==> config.mk <==
export PLATFORM = ihp-sg13g2
export DESIGN_NAME = gpio_display_sequencer_flat
export DESIGN_NICKNAME = d
export VERILOG_FILES = /design/src/rtl/gpio_display_sequencer_if.sv /design/src/rtl/gpio_display_sequencer.sv /design/src/flat_wrapper.sv
export SDC_FILE = /design/constraint.sdc
export NUM_CORES = 1
export LEC_CHECK = 0
export ABC_AREA = 1
export BUFFER_PORTS_ARGS = -buffer_cell sg13g2_buf_4
export CORE_MARGIN = 18
export CORE_UTILIZATION = 48
export CTS_CLUSTER_DIAMETER = 120
export DETAILED_ROUTE_END_ITERATION = 12
export GPL_TIMING_DRIVEN = 0
export HOLD_SLACK_MARGIN = 0.03
export PLACE_DENSITY_LB_ADDON = 0.3
export SLEW_MARGIN = 20
export SYNTH_ARGS = -nofsm -noshare
export SYNTH_HDL_FRONTEND = slang
export SYNTH_SLANG_ARGS = --single-unit
==> constraint.sdc <==
create_clock -name clock -period 0.9 [get_ports clock]
set_input_delay 0 -clock clock [delete_from_list [all_inputs] [get_ports clock]]
set_output_delay 0 -clock clock [all_outputs]
set_load 0.02 [all_outputs]
==> src/rtl/gpio_display_sequencer_if.sv <==
// rtl/gpio_display_sequencer_if.sv - frame, CPU and GPIO bus signals of the display sequencer
interface gpio_display_sequencer_if;
    logic         frame_valid;
    logic         frame_ready;
    logic [127:0] frame_screen;
    logic [3:0]   frame_sevseg;
    logic         cpu_write;
    logic [63:0]  cpu_address;
    logic [63:0]  cpu_data;
    logic         cpu_stall;
    logic         gpio_write;
    logic         gpio_read;
    logic [63:0]  gpio_address;
    logic [63:0]  gpio_data;
    logic         busy;

    modport master (
        output frame_valid, frame_screen, frame_sevseg, cpu_write, cpu_address, cpu_data,
        input  frame_ready, cpu_stall, gpio_write, gpio_read, gpio_address, gpio_data, busy
    );

    modport slave (
        input  frame_valid, frame_screen, frame_sevseg, cpu_write, cpu_address, cpu_data,
        output frame_ready, cpu_stall, gpio_write, gpio_read, gpio_address, gpio_data, busy
    );
endinterface

==> src/rtl/gpio_display_sequencer.sv <==
// rtl/gpio_display_sequencer.sv - splits a display frame into three GPIO writes, arbitrated against CPU writes
module gpio_display_sequencer #(
    parameter logic [63:0] BASE_ADDR = 64'h0500_0000_0000_0000
) (
    input  logic                            clock,
    input  logic                            reset_n,
    gpio_display_sequencer_if.slave         bus
);
    typedef enum logic [1:0] {IDLE, WR_LO, WR_HI, WR_SEG} state_t;

    state_t         state_q, state_d;
    logic [1:0]     cnt_q, cnt_d;
    logic [127:0]   screen_q, screen_d;
    logic [3:0]     sevseg_q, sevseg_d;
    logic           gpio_write_q, gpio_write_d;
    logic [63:0]    gpio_address_q, gpio_address_d;
    logic [63:0]    gpio_data_q, gpio_data_d;
    logic           busy;
    logic           cpu_win;
    logic           seq_win;

    assign busy    = (state_q != IDLE);
    // The CPU loses only once it has already taken two beats from a waiting frame.
    assign cpu_win = bus.cpu_write && (cnt_q != 2'd2);
    assign seq_win = busy && !cpu_win;

    assign bus.frame_ready  = (state_q == IDLE) && reset_n;
    assign bus.cpu_stall    = !reset_n || (bus.cpu_write && !cpu_win);
    assign bus.busy         = busy;
    assign bus.gpio_write   = gpio_write_q;
    assign bus.gpio_read    = 1'b0;
    assign bus.gpio_address = gpio_address_q;
    assign bus.gpio_data    = gpio_data_q;

    always_comb begin
        state_d        = state_q;
        cnt_d          = cnt_q;
        screen_d       = screen_q;
        sevseg_d       = sevseg_q;
        gpio_write_d   = 1'b0;
        gpio_address_d = gpio_address_q;
        gpio_data_d    = gpio_data_q;

        if (cpu_win) begin
            gpio_write_d   = 1'b1;
            gpio_address_d = bus.cpu_address;
            gpio_data_d    = bus.cpu_data;
            if (busy) begin
                cnt_d = cnt_q + 2'd1;
            end
        end else if (seq_win) begin
            gpio_write_d = 1'b1;
            cnt_d        = 2'd0;
            case (state_q)
                WR_LO: begin
                    gpio_address_d = BASE_ADDR;
                    gpio_data_d    = screen_q[63:0];
                    state_d        = WR_HI;
                end
                WR_HI: begin
                    gpio_address_d = BASE_ADDR + 64'd1;
                    gpio_data_d    = screen_q[127:64];
                    state_d        = WR_SEG;
                end
                WR_SEG: begin
                    gpio_address_d = BASE_ADDR + 64'd2;
                    gpio_data_d    = {60'b0, sevseg_q};
                    state_d        = IDLE;
                end
                default: begin
                    gpio_write_d = 1'b0;
                end
            endcase
        end

        // Acceptance runs alongside a CPU beat; the frame's first arbitration is next cycle.
        if (state_q == IDLE) begin
            cnt_d = 2'd0;
            if (bus.frame_valid) begin
                screen_d = bus.frame_screen;
                sevseg_d = bus.frame_sevseg;
                state_d  = WR_LO;
            end
        end
    end

    always_ff @(posedge clock) begin
        if (!reset_n) begin
            state_q        <= IDLE;
            cnt_q          <= 2'd0;
            screen_q       <= '0;
            sevseg_q       <= '0;
            gpio_write_q   <= 1'b0;
            gpio_address_q <= '0;
            gpio_data_q    <= '0;
        end else begin
            state_q        <= state_d;
            cnt_q          <= cnt_d;
            screen_q       <= screen_d;
            sevseg_q       <= sevseg_d;
            gpio_write_q   <= gpio_write_d;
            gpio_address_q <= gpio_address_d;
            gpio_data_q    <= gpio_data_d;
        end
    end
endmodule

==> src/flat_wrapper.sv <==
// flat-port wrapper written by rule: the top's interface ports become plain ports
module gpio_display_sequencer_flat 
#(
    parameter logic [63:0] BASE_ADDR = 64'h0500_0000_0000_0000
)
  (clock, reset_n, bus_frame_valid, bus_frame_screen, bus_frame_sevseg, bus_cpu_write, bus_cpu_address, bus_cpu_data, bus_frame_ready, bus_cpu_stall, bus_gpio_write, bus_gpio_read, bus_gpio_address, bus_gpio_data, bus_busy);
  gpio_display_sequencer_if bus_i ();
  input  logic clock;
  input  logic reset_n;
  input wire logic [$bits(bus_i.frame_valid)-1:0] bus_frame_valid;
  input wire logic [$bits(bus_i.frame_screen)-1:0] bus_frame_screen;
  input wire logic [$bits(bus_i.frame_sevseg)-1:0] bus_frame_sevseg;
  input wire logic [$bits(bus_i.cpu_write)-1:0] bus_cpu_write;
  input wire logic [$bits(bus_i.cpu_address)-1:0] bus_cpu_address;
  input wire logic [$bits(bus_i.cpu_data)-1:0] bus_cpu_data;
  output wire logic [$bits(bus_i.frame_ready)-1:0] bus_frame_ready;
  output wire logic [$bits(bus_i.cpu_stall)-1:0] bus_cpu_stall;
  output wire logic [$bits(bus_i.gpio_write)-1:0] bus_gpio_write;
  output wire logic [$bits(bus_i.gpio_read)-1:0] bus_gpio_read;
  output wire logic [$bits(bus_i.gpio_address)-1:0] bus_gpio_address;
  output wire logic [$bits(bus_i.gpio_data)-1:0] bus_gpio_data;
  output wire logic [$bits(bus_i.busy)-1:0] bus_busy;
  assign bus_i.frame_valid = bus_frame_valid;
  assign bus_i.frame_screen = bus_frame_screen;
  assign bus_i.frame_sevseg = bus_frame_sevseg;
  assign bus_i.cpu_write = bus_cpu_write;
  assign bus_i.cpu_address = bus_cpu_address;
  assign bus_i.cpu_data = bus_cpu_data;
  assign bus_frame_ready = bus_i.frame_ready;
  assign bus_cpu_stall = bus_i.cpu_stall;
  assign bus_gpio_write = bus_i.gpio_write;
  assign bus_gpio_read = bus_i.gpio_read;
  assign bus_gpio_address = bus_i.gpio_address;
  assign bus_gpio_data = bus_i.gpio_data;
  assign bus_busy = bus_i.busy;
  gpio_display_sequencer #(.BASE_ADDR(BASE_ADDR)) u_core (.clock(clock), .reset_n(reset_n), .bus(bus_i));
endmodule
==> metrics, run 1 <==
status=finished, violations left; failing checks=setup timing; later-pin clock latency in the skew report=320 ps; Tightest Hold Check Type=input port to register; Req. time, crit path=~1100 ps; crit-path cells=inv_4, nand2_2, nand2_2, buf_16, nand2_2, inv_4, buf_16, buf_16, buf_16, buf_2, buf_16, a22oi_1, nor2_1; largest net degree at the start of global routing=9; CTS tree=done; r2r endpoint=u_core.bus.gpio_address[2]$_SDFFE_PN0P_; top cells by area, synth=dfrbpq_1, nand2_1, o21ai_1; cell count of the worst reg-to-reg path=13; crit share post-route=146%; maxcap violations=0; Final Hold Vio Count=0; Residual DRC=0; Die X=about 260 um; Power Density=roughly 840 nW/um2; vias per inst=approximately 6.4; Fin Hold WS=55.1 ps; Iteration-0 DRC Markers=1866; Mapped Cells=between 1.5k and 2k; port bufs=slightly below 400; register area share after synthesis=55.1%; ys flop type=dfrbpq_1; worst r2r src=u_core.cnt_q[0]$_SDFFE_PP0P_; critical path's largest stage delay=about 200 ps; P_leak=approximately 0.9 uW; most numerous cell in the Yosys netlist=dfrbpq_1; H-tree Lvls=3; first-pass GRT wire length=about 120000 um; Setup WS post-layout=-415 ps; Mapped Area=approximately 24000 um2; Std-Cell Rows=58; critical path peak fanout=8; DIE AREA=approximately 66000 um2; Diodes inserted=0; RSZ-0062 raised after global routing=yes; vias in the first global route=between 15k and 20k; Worst-path clk slew=~30 ps; Synth Register Bits=265; num ports=just under 400; post-synth cell types=21; max-fanout violation count=0; leading area contributor after synthesis=dfrbpq_1; Clock Sink Count=between 200 and 300; area fraction of the dominant cell type after synthesis=around 55%; slowest CP cell=dfrbpq_2; initial antenna violation count=0; Worst EP arrival=1500 ps; Worst Setup End Kind=register; clock root buffer=buf_8; TNS Setup=-76120 ps; Nets=between 2k and 3k; Final Setup Violations=around 270; Layout Skew=approximately 15 ps; Crit Path Category=register to register; dpl hpwl=between 50000 and 60000 um; Detail Route Antenna Nets=0; Slew Limit Fails=0; end of the critical path=u_core.bus.gpio_address[2]$_SDFFE_PN0P_; Critical path origin=u_core.cnt_q[0]$_SDFFE_PP0P_; CTS Buffer Depth=3; RePlAce Congestion=between 0.5 and 0.6; total wire length=between 100000 and 150000 um; remaining global-route overflow=0; core area=48500 um2; Synth top cells by count=dfrbpq_1, nand2_1, o21ai_1; Tmin final=between 1000 and 1500 ps; Least-Margin Pin Slew=332 ps; Starting Density=about half; share of cells above drive strength 1=32.3%; First-pass DRT Iterations=5; Max IR drop VDD=27.8 mV; CP Launch Type=register; CTS buffer count=43; per-cell routed wire length=a little under 40 um; GRT Util Overall=16.7%; synthesized area per cell=~15 um2; Synth warnings=1; DIE HEIGHT=between 200 and 300 um; num tapcells=0; DR vias=about 17k; Worst path most repeated cell=buf_16; fmax=approximately 760 MHz; Layout area overhead=85.6%; reg-to-reg slack, setup=-410 ps; slew margin rel.=approximately 87%
## cells in the final DEF (no fill, tap or decap), types with 95 or more instances in the layout
master and instances:
tiehi 265, inv_1 144, nor2_2 95, nor2_1 98, dlygate4sd3_1 241, buf_4 417
o21ai_1 200, buf_16 124, nand2_1 222, dfrbpq_1 262, buf_8 97
## worst min-delay path by stage
stage,startpoint,end,slack (ps),depth (start not counted)
after global placement,bus_cpu_address[14],u_core.bus.gpio_address[14]$_SDFFE_PN0P_,190,3
after detailed placement,bus_cpu_address[38],u_core.bus.gpio_address[38]$_SDFFE_PN0P_,200,3
after floorplan,bus_cpu_write,u_core.cnt_q[1]$_SDFFE_PP0P_,120,2
final,bus_cpu_data[48],u_core.bus.gpio_data[48]$_SDFFE_PN0P_,60,6
after global routing,bus_cpu_data[57],u_core.bus.gpio_data[57]$_SDFFE_PN0P_,30,6
after CTS,bus_cpu_data[52],u_core.bus.gpio_data[52]$_SDFFE_PN0P_,30,6
## sequential cells by signal (all words and copies together) (netlist names)
| register | count |
|---|---|
| u_core.screen_q | 128 |
| u_core.bus.gpio_address | 64 |
| u_core.state_q | 2 |
| u_core.cnt_q | 2 |
| u_core.sevseg_q | 4 |
| u_core.bus.gpio_write | 1 |
| u_core.bus.gpio_data | 64 |
## cell type report
class | instances | area (um2)
Buffer | 115 | 2590
Sequential cell | 265 | 13000
Tie cell | 266 | 1930
Clock buffer | 50 | 2070
Clock inverter | 1 | 5.44
Inverter | 146 | 811
Fill cell | 1134 | 4800
Timing Repair Buffer | 839 | 14200
Multi-Input combinational cell | 999 | 9120
## cells by family (layout without fill, tap and decap cells)
logic type	count (synthesis)	after routing	share of synthesized area, %
AO/OA/AOI/OAI	399	399	15.8
flip-flops	265	265	55.1
buffers and inverters	273	1151	9.35
AND/OR/NAND/NOR	600	600	19.6
other	2	266	0.0616
## metrics by stage
stage | setup WS (ps) | util [%] | std cells | total power (uW) | area [um2]
final | -415 | 90.1 | 2681 | 36500 | 43700
after global routing | -469 | 90.1 | 2681 | 37200 | 43700
after CTS | -360 | 83.5 | 2639 | 34200 | 40500
after detailed placement | -1620 | 66.2 | 2318 | 21600 | 32100
after global placement | -280 | 64.3 | 2197 | 21300 | 31200
after floorplan | -11.7 | - | 1803 | 19600 | 25500
## report_power, final
part	internal [uW]	total, uW	switching [uW]
logic	4090	7480	3380
clock network	7340	11400	4100
registers	17100	17600	452
total	28600	36500	7930
## worst max-delay path, delay by kind of cell, from the launching register on
| family | cells | cell delay, ps |
|---|---|---|
| buffers and inverters | 8 | 590 |
| and+or+nand+nor | 4 | 270 |
| DFF | 1 | 200 |
| AOI/OAI and AO/OA | 1 | 110 |
## per-layer routing
metal | global-route usage (%) | up-vias | wire, um
Metal1 | - | 7211 | -
Metal2 | 45.4 | 8237 | 50400
Metal3 | 21.8 | 1674 | 36100
Metal4 | 2.45 | 21 | 16600
Metal5 | 0 | - | 106
## what timing repair did
| action | CTS | global route |
|---|---|---|
| setup buffers | 40 | 57 |
| gates resized for setup | 335 | 343 |
| hold endpoints to repair | 241 | 0 |
| setup endpoints to repair | 267 | 268 |
| pin swaps | 61 | 140 |
| hold buffers | 241 | 0 |
Note: power is estimated with default switching activity, not from simulation.
==> run 2, diff against run 1 <==
--- a/config.mk
+++ b/config.mk
@@ -6,9 +6,11 @@
 export NUM_CORES = 1
 export LEC_CHECK = 0
 export ABC_AREA = 1
-export BUFFER_PORTS_ARGS = -buffer_cell sg13g2_buf_4
+export BUFFER_PORTS_ARGS = -buffer_cell sg13g2_buf_2
+export CELL_PAD_IN_SITES_DETAIL_PLACEMENT = 0
+export CELL_PAD_IN_SITES_GLOBAL_PLACEMENT = 2
 export CORE_MARGIN = 18
-export CORE_UTILIZATION = 48
+export CORE_UTILIZATION = 30
 export CTS_CLUSTER_DIAMETER = 120
 export DETAILED_ROUTE_END_ITERATION = 12
 export GPL_TIMING_DRIVEN = 0
==> metrics, run 2 (same netlist as run 1, synthesis figures left out) <==
Detail Route Antenna Nets=0; cell family with most CP delay=buffers and inverters; placed cell count=2318; failing checks=setup timing; DIE HEIGHT=316 um; Setup WS post-layout=-333 ps; DR vias=13.3k; Nets=between 2k and 3k; max layer used=Metal4; max-fanout violation count=0; share of cells above drive strength 1=28.1%; Iteration-0 DRC Markers=slightly above 600; P_leak=2.68 uW; slew margin rel.=approximately nine tenths; per-cell routed wire length=between 20 and 30 um; Clk pwr share=around 34%; vias per inst=roughly 5; later-pin clock latency in the skew report=270 ps; H-tree Lvls=3; critical path's largest stage delay=190 ps; register share of total power=49.6%; most flop-heavy register=u_core.screen_q; num ports=just under 400; Crit Path Category=register to register; Least-Margin Pin Slew=roughly 240 ps; r2r endpoint=u_core.cnt_q[1]$_SDFFE_PP0P_; Worst EP arrival=between 1000 and 1500 ps; Diodes inserted=0; Residual DRC=0; hold endpoint=u_core.bus.gpio_data[8]$_SDFFE_PN0P_; Switch Pwr=between 6000 and 7000 uW; clock root buffer=buf_16; Worst Hold Launch=bus_cpu_data[8]; Hold Path Depth=6; commonest non-fill, non-tap cell in the layout=buf_2; Starting Density=between 30% and 40%; num tapcells=0; DR WL Metal4=~1600 um; vias in the first global route=approximately 14k; Tmin final=approximately 1200 ps; Slew Limit Fails=0; worst r2r src=u_core.cnt_q[0]$_SDFFE_PP0P_; remaining global-route overflow=0; CP Launch Type=register; Layout Skew=roughly 5.4 ps; wire length on Metal2=slightly above 40000 um; Max IR drop VDD=between 10 and 15 mV; Worst path most repeated cell=buf_1; critical path peak fanout=3; status=finished, violations left; Req. time, crit path=between 1000 and 1500 ps; Comb pwr share=about 16%; Die X=316 um; crit-path cells=inv_4, buf_1, buf_1, buf_1, buf_1, buf_1, buf_1, buf_1, buf_1, buf_2, buf_8, nor4_2; max reg flops=roughly 130; cell count of the worst reg-to-reg path=12; Clock Sink Count=265; slowest CP cell=dfrbpq_2; CTS buffer count=43; Power Density=881 nW/um2; initial antenna violation count=0; reg-to-reg slack, setup=-330 ps; largest net degree at the start of global routing=9; Final Hold Vio Count=0; Final Setup Violations=~270; first-pass GRT wire length=~110000 um; Worst Setup End Kind=register; Layout area overhead=69.9%; port bufs=394; Worst-path clk slew=~30 ps; crit share post-route=137%; RePlAce Congestion=0.548; fmax=approximately 800 MHz; dpl ws=-1690 ps; Std-Cell Rows=73; routed wl Metal3=33600 um; Tightest Hold Check Type=input port to register; Sw Share=approximately a fifth; RSZ-0062 raised after global routing=yes; GRT Util Overall=around a tenth; CTS Buffer Depth=3; internal power=between 20000 and 30000 uW; commonest non-fill, non-tap cells in the layout=buf_2, tiehi, dfrbpq_1, nand2_1, dlygate4sd3_1; Crit path buffers/inverters=11; core area=~77000 um2; maxcap violations=0; dpl hpwl=around 60000 um; DIE AREA=between 90000 and 100000 um2; Final Instance Count excl. Fillers=about 2.7k; total wire length=roughly 77000 um; First-pass DRT Iterations=4; CTS tree=done
-- run 2: changes by cell type in the layout (fill, tap and decap cells not counted), moves of 35 or more --
cell,before,now
nor2_1,98,145
nor2_2,95,48
a21oi_2,45,10
buf_4,417,25
buf_2,32,443
a21oi_1,93,128
-- run 2: repair_timing --
item,in CTS,in global routing
hold buffers,225,0
pin swaps,10,74
setup buffers,26,45
resized for setup,253,238
endpoints found under the setup margin,268,268
endpoints found under the hold margin,225,0
-- run 2: final cells by class --
cell class	count	area, um2
inverters	146	818
fillers	4419	37200
plain buffers	119	2310
clock buffers	50	2270
flip-flops and latches	265	13000
multi-input cells	999	8670
repair buffers	808	11000
tie cells	266	1930
clock inverters	1	5.44
-- run 2: stage by stage --
step / hold slack (ps) / area, um2 / TNS [ps] / util [%] / total power (uW)
floorplan: 117 / 25500 / -449 / - / 19600
global placement: 196 / 29100 / -61150 / 37.6 / 21100
detailed placement: 198 / 29900 / -252400 / 38.8 / 21300
CTS: 30.2 / 37600 / -63200 / 48.7 / 34600
global route: 46.2 / 40000 / -76500 / 51.8 / 36500
finish: 69.7 / 40000 / -59880 / 51.8 / 35300
-- run 2: worst register-to-register path, stage by stage, from the launching register on --
cell	delay, ps
dfrbpq_2	190
inv_4	30
buf_1	70
buf_1	70
buf_1	60
buf_1	70
buf_1	70
buf_1	70
buf_1	70
buf_1	70
buf_2	90
buf_8	70
nor4_2	140
-- run 2: routing by layer --
layer | up-vias | global-route usage, %
Metal1 | 7173 | -
Metal3 | 178 | 15.8
Metal2 | 5980 | 23.5
Metal5 | - | 0
Metal4 | 0 | 0.230
-- run 2: how the worst max path moves through the flow --
stage                                             from                                     to  slack [ps]  cells past startpoint
final                     u_core.cnt_q[0]$_SDFFE_PP0P_           u_core.cnt_q[1]$_SDFFE_PP0P_        -330                     12
after global routing      u_core.state_q[1]$_SDFF_PN0_  u_core.bus.gpio_data[26]$_SDFFE_PN0P_        -390                     12
after CTS                 u_core.cnt_q[0]$_SDFFE_PP0P_  u_core.bus.gpio_data[51]$_SDFFE_PN0P_        -350                     13
after detailed placement  u_core.cnt_q[1]$_SDFFE_PP0P_  u_core.bus.gpio_data[51]$_SDFFE_PN0P_       -1690                     14
after global placement                         reset_n       u_core.screen_q[63]$_SDFFE_PN0P_        -350                      5
after floorplan           u_core.cnt_q[0]$_SDFFE_PP0P_  u_core.bus.gpio_data[26]$_SDFFE_PN0P_         -10                     11
-- run 2: power by group through the flow --
stage | registers [uW] | clock network [uW] | logic [uW]
after floorplan | 17800 | 0 | 1800
after global placement | 17600 | 0 | 3480
after detailed placement | 17600 | 0 | 3710
after CTS | 17500 | 12200 | 4930
after global routing | 17600 | 12600 | 6270
final | 17500 | 12000 | 5780
==> run 3, diff against run 2 <==
--- a/config.mk
+++ b/config.mk
@@ -7,6 +7,7 @@
 export LEC_CHECK = 0
 export ABC_AREA = 1
 export BUFFER_PORTS_ARGS = -buffer_cell sg13g2_buf_2
+export CAP_MARGIN = 25
 export CELL_PAD_IN_SITES_DETAIL_PLACEMENT = 0
 export CELL_PAD_IN_SITES_GLOBAL_PLACEMENT = 2
 export CORE_MARGIN = 18
@@ -16,6 +17,7 @@
 export GPL_TIMING_DRIVEN = 0
 export HOLD_SLACK_MARGIN = 0.03
 export PLACE_DENSITY_LB_ADDON = 0.3
+export RECOVER_POWER = 100
 export SLEW_MARGIN = 20
 export SYNTH_ARGS = -nofsm -noshare
 export SYNTH_HDL_FRONTEND = slang
==> metrics, run 3 (same netlist as run 1, synthesis figures left out) <==
Power Density=about 900 nW/um2; commonest non-fill, non-tap cell in the layout=buf_2; Diodes inserted=0; First-pass DRT Iterations=4; Req. time, crit path=1020 ps; Worst-path clk slew=20 ps; dpl cell area=approximately 30000 um2; Std-Cell Rows=73; wire length on Metal2=41300 um; largest net degree at the start of global routing=9; commonest non-fill, non-tap cells in the layout=buf_2, tiehi, dfrbpq_1, nand2_1, dlygate4sd3_1; port bufs=roughly 390; num ports=a little under 400; first-pass GRT wire length=108000 um; slew margin rel.=90.5%; DIE HEIGHT=about 320 um; Worst Hold Launch=bus_cpu_data[8]; hold endpoint=u_core.bus.gpio_data[8]$_SDFFE_PN0P_; dpl ws=-1690 ps; Crit Path Category=register to register; Worst Setup End Kind=register; Die X=roughly 320 um; Nets=~2.9k; most flop-heavy register=u_core.screen_q; vias per inst=approximately 5; Hold Path Depth=6; Tightest Hold Check Type=input port to register; RSZ-0062 raised after global routing=yes; DR WL Metal4=approximately 1600 um; num tapcells=0; footprint of the multi-input gates=between 8000 and 9000 um2; total wire length=between 70000 and 80000 um; DR vias=about 13k; Iteration-0 DRC Markers=677; Detail Route Antenna Nets=0; per-cell routed wire length=28.9 um; max reg flops=about 130; DIE AREA=between 90000 and 100000 um2; GRT Util Overall=about 9.7%; Slew Limit Fails=0; Least-Margin Pin Slew=237 ps; status=finished, violations left; Layout area overhead=68.9%; reg-to-reg slack, setup=-330 ps; Fin Hold WS=roughly 72 ps; Setup WS post-layout=-328 ps; worst r2r src=u_core.cnt_q[0]$_SDFFE_PP0P_; clock root buffer=buf_16; H-tree Lvls=3; Starting Density=30.5%; Final Hold Vio Count=0; remaining global-route overflow=0; fmax=around 810 MHz; cell count of the worst reg-to-reg path=12; routed wl Metal3=around 34000 um; Residual DRC=0; share of cells above drive strength 1=23.3%; critical path peak fanout=3; TNS Setup=-58770 ps; Post-Layout Inst Area=roughly 40000 um2; Final Instance Count excl. Fillers=roughly 2.7k; Worst EP arrival=roughly 1400 ps; CTS Buffer Depth=3; failing checks=setup timing; P_leak=2.68 uW; core area=slightly below 80000 um2; maxcap violations=0; RePlAce Congestion=roughly 0.55; initial antenna violation count=0; vias in the first global route=roughly 14k; Max IR drop VDD=around 14 mV; Final Setup Violations=between 200 and 300; CTS tree=done; CTS buffer count=43; later-pin clock latency in the skew report=between 200 and 300 ps; crit share post-route=136%; CP Launch Type=register; placed cell count=~2.3k; Clock Sink Count=about 270; max-fanout violation count=0; r2r endpoint=u_core.cnt_q[1]$_SDFFE_PP0P_; filler instances=4471; Tmin final=~1200 ps; Layout Skew=slightly above 5 ps; dpl hpwl=~60000 um; register area=approximately 13000 um2
[run 3: layout make-up]
| cell class | instances | area share, % |
|---|---|---|
| clock inverter | 1 | 0.0137 |
| tie | 266 | 4.85 |
| multi-input combinational | 999 | 21.8 |
| timing repair buffer | 808 | 27.2 |
| clock buffer | 50 | 5.70 |
| inverter | 146 | 2.06 |
| buffer | 119 | 5.80 |
| sequential | 265 | 32.6 |
[run 3: repair_timing]
item / CTS / global route
hold buffers: 225 / 0
gates resized for setup: 253 / 238
hold endpoints to repair: 225 / 0
setup buffers: 26 / 45
pin swaps: 10 / 74
endpoints found under the setup margin: 268 / 268
[run 3: metrics by stage]
stage / total power [uW] / util [%]
floorplan: 19600 / -
global placement: 21100 / 37.6
detailed placement: 21300 / 38.8
CTS: 34600 / 48.7
global route: 36400 / 51.5
finish: 35200 / 51.5
[run 3: critical path, cell delays in order (launching register included)]
cell and delay, ps:
dfrbpq_2 190, inv_4 30, buf_1 70, buf_1 70, buf_1 60, buf_1 70, buf_1 70, buf_1 70
buf_1 70, buf_1 70, buf_2 90, buf_8 70, nor4_2 140
[run 3: power breakdown]
| part | total (uW) | internal, uW | switching, uW |
|---|---|---|---|
| clock network | 12000 | 8080 | 3910 |
| logic | 5690 | 3090 | 2610 |
| registers | 17500 | 17200 | 330 |
| total | 35200 | 28300 | 6850 |
[run 3: how the worst max path moves through the flow]
| stage | endpoint | startpoint | depth (start not counted) |
|---|---|---|---|
| floorplan | u_core.bus.gpio_data[26]$_SDFFE_PN0P_ | u_core.cnt_q[0]$_SDFFE_PP0P_ | 11 |
| global placement | u_core.screen_q[63]$_SDFFE_PN0P_ | reset_n | 5 |
| detailed placement | u_core.bus.gpio_data[51]$_SDFFE_PN0P_ | u_core.cnt_q[1]$_SDFFE_PP0P_ | 14 |
| CTS | u_core.bus.gpio_data[51]$_SDFFE_PN0P_ | u_core.cnt_q[0]$_SDFFE_PP0P_ | 13 |
| global route | u_core.bus.gpio_data[26]$_SDFFE_PN0P_ | u_core.state_q[1]$_SDFF_PN0_ | 12 |
| finish | u_core.cnt_q[1]$_SDFFE_PP0P_ | u_core.cnt_q[0]$_SDFFE_PP0P_ | 12 |
[run 3: per-layer routing]
layer	vias up	part of all wire, %	GRT usage, %
Metal1	7172	-	-
Metal2	5952	54	23.5
Metal3	162	44	15.8
Metal4	0	2.1	0.230
Metal5	-	0	0
